## config.mk

```make
export PLATFORM = asap7
export DESIGN_NAME = alu_op_sequencer
export DESIGN_NICKNAME = d
export VERILOG_FILES = /design/src/rtl/alu_pkg.sv /design/src/rtl/alu_op_sequencer.sv
export SDC_FILE = /design/constraint.sdc
export NUM_CORES = 1
export LEC_CHECK = 0
export BUFFER_PORTS_ARGS = -buffer_cell BUFx2_ASAP7_75t_R
export CAP_MARGIN = 40
export CELL_PAD_IN_SITES_DETAIL_PLACEMENT = 1
export CELL_PAD_IN_SITES_GLOBAL_PLACEMENT = 2
export CORE_UTILIZATION = 28
export CORNER = WC
export DETAILED_ROUTE_END_ITERATION = 16
export PLACE_DENSITY_LB_ADDON = 0.1
export REMOVE_ABC_BUFFERS = 1
export SYNTH_ARGS = -nofsm -noshare
export SYNTH_HDL_FRONTEND = slang
export SYNTH_SLANG_ARGS = --single-unit
```

## constraint.sdc

```tcl
# times in ps, capacitances in fF
create_clock -name clk_i -period 520 [get_ports clk_i]
set_input_delay 104 -clock clk_i [delete_from_list [all_inputs] [get_ports clk_i]]
set_output_delay 104 -clock clk_i [all_outputs]
set_load 2 [all_outputs]
```

## src/rtl/alu_pkg.sv

```systemverilog
// Shared opcode constants, FSM state type and helpers for the ALU request sequencer.
package alu_pkg;

  localparam logic [4:0] OP_AND  = 5'd0;
  localparam logic [4:0] OP_OR   = 5'd1;
  localparam logic [4:0] OP_NOT  = 5'd2;
  localparam logic [4:0] OP_MUL  = 5'd3;
  localparam logic [4:0] OP_DIV  = 5'd4;
  localparam logic [4:0] OP_SHR  = 5'd5;
  localparam logic [4:0] OP_SHL  = 5'd6;
  localparam logic [4:0] OP_LAST = 5'd6;

  typedef enum logic [1:0] {
    StIdle,
    StExec,
    StDone
  } state_e;

  function automatic logic is_muldiv(input logic [4:0] op);
    return (op == OP_MUL) || (op == OP_DIV);
  endfunction

endpackage

```

## src/rtl/alu_op_sequencer.sv

```systemverilog
// Holds ALU inputs for an opcode-dependent number of cycles and returns a tagged response.
// Optional macro ALU_DIVZERO_TRAP_EN: DIV by zero reports an error instead of all-ones data.
module alu_op_sequencer
  import alu_pkg::*;
#(
  parameter int unsigned DATA_W        = 32,
  parameter int unsigned TAG_W         = 4,
  parameter int unsigned SIMPLE_CYCLES = 1,
  parameter int unsigned MULDIV_CYCLES = 4
) (
  input  logic              clk_i,
  input  logic              rst_i,
  input  logic              req_valid_i,
  output logic              req_ready_o,
  input  logic [4:0]        req_op_i,
  input  logic [DATA_W-1:0] req_a_i,
  input  logic [DATA_W-1:0] req_b_i,
  input  logic [TAG_W-1:0]  req_tag_i,
  output logic [DATA_W-1:0] alu_a_o,
  output logic [DATA_W-1:0] alu_b_o,
  output logic [4:0]        alu_ctrl_o,
  input  logic [DATA_W-1:0] alu_y_i,
  output logic              rsp_valid_o,
  input  logic              rsp_ready_i,
  output logic [DATA_W-1:0] rsp_data_o,
  output logic [TAG_W-1:0]  rsp_tag_o,
  output logic              rsp_err_o
);

  localparam int unsigned MaxCycles = (SIMPLE_CYCLES > MULDIV_CYCLES) ? SIMPLE_CYCLES
                                                                      : MULDIV_CYCLES;
  localparam int unsigned CntW = (MaxCycles > 1) ? $clog2(MaxCycles) : 1;

  state_e            state_q, state_d;
  logic [CntW-1:0]   cnt_q, cnt_d;
  logic [DATA_W-1:0] alu_a_q, alu_a_d;
  logic [DATA_W-1:0] alu_b_q, alu_b_d;
  logic [4:0]        alu_ctrl_q, alu_ctrl_d;
  logic [TAG_W-1:0]  tag_q, tag_d;
  logic              rsp_valid_q, rsp_valid_d;
  logic [DATA_W-1:0] rsp_data_q, rsp_data_d;
  logic              rsp_err_q, rsp_err_d;

  always_comb begin
    state_d     = state_q;
    cnt_d       = cnt_q;
    alu_a_d     = alu_a_q;
    alu_b_d     = alu_b_q;
    alu_ctrl_d  = alu_ctrl_q;
    tag_d       = tag_q;
    rsp_valid_d = rsp_valid_q;
    rsp_data_d  = rsp_data_q;
    rsp_err_d   = rsp_err_q;

    unique case (state_q)
      StIdle: begin
        if (req_valid_i) begin
          tag_d = req_tag_i;
          if (req_op_i > OP_LAST) begin
            // Illegal opcodes bypass the ALU so it is never driven with them.
            rsp_valid_d = 1'b1;
            rsp_err_d   = 1'b1;
            rsp_data_d  = '0;
            state_d     = StDone;
          end else if ((req_op_i == OP_DIV) && (req_b_i == '0)) begin
            rsp_valid_d = 1'b1;
`ifdef ALU_DIVZERO_TRAP_EN
            rsp_err_d   = 1'b1;
            rsp_data_d  = '0;
`else
            rsp_err_d   = 1'b0;
            rsp_data_d  = '1;
`endif
            state_d     = StDone;
          end else begin
            alu_a_d    = req_a_i;
            alu_b_d    = req_b_i;
            alu_ctrl_d = req_op_i;
            cnt_d      = is_muldiv(req_op_i) ? CntW'(MULDIV_CYCLES - 1)
                                             : CntW'(SIMPLE_CYCLES - 1);
            state_d    = StExec;
          end
        end
      end
      StExec: begin
        if (cnt_q != '0) begin
          cnt_d = cnt_q - CntW'(1);
        end else begin
          rsp_valid_d = 1'b1;
          rsp_data_d  = alu_y_i;
          rsp_err_d   = 1'b0;
          state_d     = StDone;
        end
      end
      StDone: begin
        if (rsp_ready_i) begin
          rsp_valid_d = 1'b0;
          state_d     = StIdle;
        end
      end
      default: state_d = StIdle;
    endcase
  end

  always_ff @(posedge clk_i) begin
    if (rst_i) begin
      state_q     <= StIdle;
      cnt_q       <= '0;
      alu_a_q     <= '0;
      alu_b_q     <= '0;
      alu_ctrl_q  <= '0;
      tag_q       <= '0;
      rsp_valid_q <= 1'b0;
      rsp_data_q  <= '0;
      rsp_err_q   <= 1'b0;
    end else begin
      state_q     <= state_d;
      cnt_q       <= cnt_d;
      alu_a_q     <= alu_a_d;
      alu_b_q     <= alu_b_d;
      alu_ctrl_q  <= alu_ctrl_d;
      tag_q       <= tag_d;
      rsp_valid_q <= rsp_valid_d;
      rsp_data_q  <= rsp_data_d;
      rsp_err_q   <= rsp_err_d;
    end
  end

  // No same-cycle bypass: ready only once the FSM is back in idle.
  assign req_ready_o = (state_q == StIdle);
  assign alu_a_o     = alu_a_q;
  assign alu_b_o     = alu_b_q;
  assign alu_ctrl_o  = alu_ctrl_q;
  assign rsp_valid_o = rsp_valid_q;
  assign rsp_data_o  = rsp_data_q;
  assign rsp_tag_o   = tag_q;
  assign rsp_err_o   = rsp_err_q;

endmodule

```

Word level (Yosys, flattened, before mapping)
Cells that the tools add are included.
- memory bits (writable): 0
- register bits after elaboration: 111
- bits in latches: 0
- bits in read-only memories: 0
- output and inout bits: 108
- memories kept: 0
- bitwise logic cells: 2
- shifts and indexed selects: 0
- multiplexer cells: 28
- eq/ne operators: 11
- multipliers: 0
- add/sub/neg operators: 1
- magnitude comparators: 1
- divide/modulo/power cells: 0
- reductions and logical operators: 13
- operators with widths (cell ; count):
    $mux W32 ; 4
    $pmux W32 S2 ; 1
    $logic_not A32 Y1 ; 1
    $mux W2 ; 10
    $ne A2 B2 Y1 const B ; 6
    $reduce_and A5 Y1 ; 2
    $mux W1 ; 9
    $reduce_and A4 Y1 ; 2
    $pmux W2 S3 ; 1
    $eq A5 B2 Y1 const B ; 1
    $eq A5 B3 Y1 const B ; 1
    $gt A5 B3 Y1 const B ; 1
    $pmux W2 S2 ; 1
    $reduce_bool A2 Y1 ; 2
    $ne A3 B1 Y1 const B ; 1
    $pmux W1 S3 ; 1
    $reduce_and A3 Y1 ; 1
    $reduce_bool A3 Y1 ; 1
    $eq A2 B1 Y1 const B ; 1
    $eq A2 B2 Y1 const B ; 1
    $logic_not A2 Y1 ; 1
    $not A1 Y1 ; 2
    $pmux W1 S2 ; 1
    $reduce_and A2 Y1 ; 1
    3 further kinds ; 3

Longest topological paths before layout
- depth in word-level cells: 7
- gate-level depth with buffers: 10

Worst setup path before layout
Ideal clock, no wire load.
- kind: in2reg
- start: in req_b_i[28]
- end: reg alu_a_q[16], in the netlist alu_a_o[16]
- setup time: 27.6 ps
- cell stages on the path: 8
- path slack: -25.9 ps
- buffers on the path: 3
- data required time: 492.4 ps
- arrival: 518.4 ps
- cell sequence: OR4x1 OR5x1 OR5x1 OAI21x1 BUFx3 BUFx2 OA211x2 BUFx2
- cells in the longest elaborated chain, start to end: 4
- RTL lines (element ; RTL line ; RTL):
    start: declaration ; alu_op_sequencer.sv:17 ; input logic [DATA_W-1:0] req_b_i,
    $logic_not A32 Y1 ; alu_op_sequencer.sv:65 ; end else if ((req_op_i == OP_DIV) && (req_b_i == '0)) begin
    $logic_and A1 B1 Y1 ; alu_op_sequencer.sv:65 ;
    $not A1 Y1 (no source line) ; n/a ;
    $reduce_and A4 Y1 (no source line) ; n/a ;
    end signal: assignment ; alu_op_sequencer.sv:119 ; alu_a_q <= alu_a_d;
    end: declaration ; alu_op_sequencer.sv:36 ; logic [DATA_W-1:0] alu_a_q, alu_a_d;
No other way between the ends.
A chain may end at the register's enable or synchronous reset.

Final worst setup path
- start: in req_b_i[28]
- end: reg rsp_data_q[9], in the netlist rsp_data_o[9]
- cells in the longest elaborated chain, start to end: 4
- RTL lines (element ; RTL line ; RTL):
    $logic_not A32 Y1 ; alu_op_sequencer.sv:65 ;
    $logic_and A1 B1 Y1 ; alu_op_sequencer.sv:65 ;
    $ne A3 B1 Y1 (no source line) ; n/a ;
    $reduce_and A4 Y1 (no source line) ; n/a ;
    end signal: assignment ; alu_op_sequencer.sv:124 ; rsp_data_q <= rsp_data_d;
    end: declaration ; alu_op_sequencer.sv:41 ; logic [DATA_W-1:0] rsp_data_q, rsp_data_d;
No other way between the ends.

==> out/results.ini <==
[status]
status = completed

[synthesis]
ys_seq_area_share_pct = 42.7
synth_cells = 596
synth_cell_types = 21
ys_seq_elements = 111
synth_warnings = 1
synth_area_sq_um = 75.8
avgSynthCellArea_sq_um = 0.127

[floorplanning]
fp.coreArea_sq_um = 266
die-area_sq_um = 340
num_io_pins = 217
die_x_um = 18.4
rows = 60
start_util_pct = 28.5
die_h_um = 18.4

[clock_tree]
hold_buffers = 0
insertion_delay_ps = 104
cts_resized = 0
path_clk_slew_ps = 56
cts_setup_buffers = 0
ctsRootBufferMaster = BUFx4
cts_tree = built
numCtsBuffers = 9
cts_buffer_depth = 2
htreeDepth = 3
cts.sinks = 111

[critical_path]
worstSetupPathType = input port to flip-flop
arrival_ps = 542
rr_worst_depth = 8
crit_start = req_b_i[28]
cp_data_required_time_ps = 592
reg2reg_to = alu_a_o[3]$_SDFFE_PP0P_
cp-endpoint = rsp_data_o[9]$_SDFFE_PP0P_
timing.rr.start = state_q[0]$_SDFFE_PP0P_
start_kind = input port
r2r_setup_slack_ps = 86
end_kind = flip-flop
crit_fanout = 12

[power]
leakage_nw = 1170
irDropWorstVdd_v = 0.00117
powerDensity_nw_per_um2 = 4540

[layout]
multi_input_area_sq_um = 29.4
drive_above_1_share_pct = 47.0
fin_nets = 855
fin_cells = 871
regArea_sq_um = 32.4
synthToLayoutAreaGrowth_pct = 21.2
num_antenna_cells = 0
nFillCells = 1590

[placement]
dp_hpwl_um = 1440
routabilityCongestion = 0.529
portBuffers = 216
placed_cells = 855

[timing]
worstMarginPinSlew_ps = 209
slew_headroom_pct = 34.7
setup_tns_ps = 0
hold_viol = 0
slew_violations = 0
max_freq_ghz = 2.13
period_share_pct = 90.3
period_needed_ps = 470
setup_violations = 0
rsz0062_at_grt = no
skew_ps = 10.9

[drt]
wl_m3_um = 749
viasPerCell = 6.27
drc = 0
drt-m2-wl_um = 826
routed-wl-m4_um = 166
dr.first_iter.drc_count = 80
vias = 5461
routedWlPerCell_um = 2.12
drt_first_pass_iters = 2
ant_nets = 0
detail_route.wirelength_um = 1850

[grt]
grt_pass1_wl_um = 2850
globalRouteTotalUtil_pct = 6.50
overflow = 0
grt_pass1_vias = 5421
grt_max_degree = 38

[flow_run]
max-cap-violations = 0

[worst_hold_path]
min_path_type = input port to flip-flop

## stage by stage
step	hold WS (ps)	total power [mW]	area [sq um]	util (%)	setup slack, ps
floorplan	84.8	0.282	66.7	-	-678
global placement	88.7	0.317	89.9	33.8	-55.9
detailed placement	88.4	0.317	89.9	33.8	-58.9
CTS	31.8	0.422	91.9	34.5	48.5
global route	26.4	0.432	91.9	34.5	39.2
finish	33.4	0.417	91.9	34.5	50.3
## cell type report
class | count | area share [%]
Multi-Input combinational cell | 262 | 32.0
Timing Repair Buffer | 249 | 21.4
Sequential cell | 111 | 35.2
Clock inverter | 4 | 0.698
Inverter | 113 | 5.40
Clock buffer | 12 | 1.43
Tap cell | 120 | 3.81
## logic make-up (layout without fill, tap and decap cells)
kind of cell | Yosys count | count (layout) | share of synthesized area, %
AO/OA/AOI/OAI | 127 | 127 | 23.0
buffers and inverters | 223 | 378 | 18.5
flip-flops | 111 | 111 | 42.7
AND/OR/NAND/NOR | 135 | 135 | 15.9
## layer usage
layer / global-route usage [%] / up-vias / part of all wire (%)
M3: 11.2 / 307 / 41
M1: - / 2170 / -
M5: 2.70 / 0 / 5.8
M2: 15.6 / 2874 / 45
M7: 0 / - / 0
M4: 2.71 / 110 / 9.0
M6: 0 / 0 / 0
## registers in the layout (all words and copies together), names as in the netlist
| name | cells |
|---|---|
| alu_ctrl_o | 5 |
| rsp_valid_o | 1 |
| alu_a_o | 32 |
| cnt_q | 2 |
| rsp_tag_o | 4 |
| rsp_err_o | 1 |
| alu_b_o | 32 |
| rsp_data_o | 32 |
| state_q | 2 |
## where the power goes
part	switching [mW]	total, mW	internal [mW]
Combinational	0.0410	0.0834	0.0416
Clock	0.0698	0.109	0.0396
Sequential	0.00817	0.224	0.216
Total	0.119	0.417	0.297
## Yosys cell counts
library cell | n | area share, %
AOI221x1 | 33 | 8.9
OR2x2 | 2 | 0.23
NOR2x1 | 4 | 0.46
BUFx6f | 7 | 1.3
BUFx4f | 1 | 0.15
OR3x1 | 3 | 0.35
AOI21x1 | 4 | 0.62
AO32x1 | 3 | 0.46
AND2x2 | 9 | 1.0
OAI21x1 | 2 | 0.31
AO21x1 | 9 | 1.0
OR4x1 | 6 | 0.81
BUFx3 | 32 | 3.7
OA21x2 | 3 | 0.40
DFFHQNx1 | 111 | 43
OA211x2 | 73 | 11
AND3x1 | 3 | 0.35
INVx1 | 113 | 6.5
OR5x1 | 4 | 0.62
NAND2x1 | 104 | 12
BUFx2 | 70 | 6.7
## cell usage in the layout (no fill, tap or decap)
cell type       n
INVx2           1
OR4x1           6
OR3x1           3
OR5x1           4
OAI21x1         2
DFFHQNx1      111
AND2x2          9
AO21x1          9
AOI21x1         4
INVx5           2
AOI221x1       33
BUFx6f         19
CKINVDCx5p33    1
BUFx4           9
BUFx2         224
NAND2x1       104
BUFx4f          1
AO32x1          3
OA21x2          3
BUFx10          1
AND3x1          3
OR2x2           2
INVx1         112
BUFx5           1
INVx6           1
OA211x2        73
BUFx3           6
NOR2x1          4
## worst min path at each step
stage	start	endpoint	slack, ps	cells past startpoint
6_report	rsp_ready_i	state_q[1]$_SDFFE_PP0P_	33	3
5_1_grt	rsp_ready_i	state_q[1]$_SDFFE_PP0P_	26	3
4_1_cts	rsp_ready_i	state_q[1]$_SDFFE_PP0P_	32	3
3_5_place_dp	rsp_data_o[28]$_SDFFE_PP0P_	rsp_data_o[28]$_SDFFE_PP0P_	88	1
3_3_place_gp	alu_ctrl_o[3]$_SDFFE_PP0P_	alu_ctrl_o[3]$_SDFFE_PP0P_	89	2
2_1_floorplan	rsp_data_o[0]$_SDFFE_PP0P_	rsp_data_o[0]$_SDFFE_PP0P_	85	1
## worst max-delay path: stages
cell      delay (ps)
BUFx2             25
OR4x1             64
OR5x1             76
OR5x1             88
OA211x2           59
OR2x2             51
BUFx6f            43
AOI221x1          26
No activity file was read; power rests on OpenSTA's default activity.
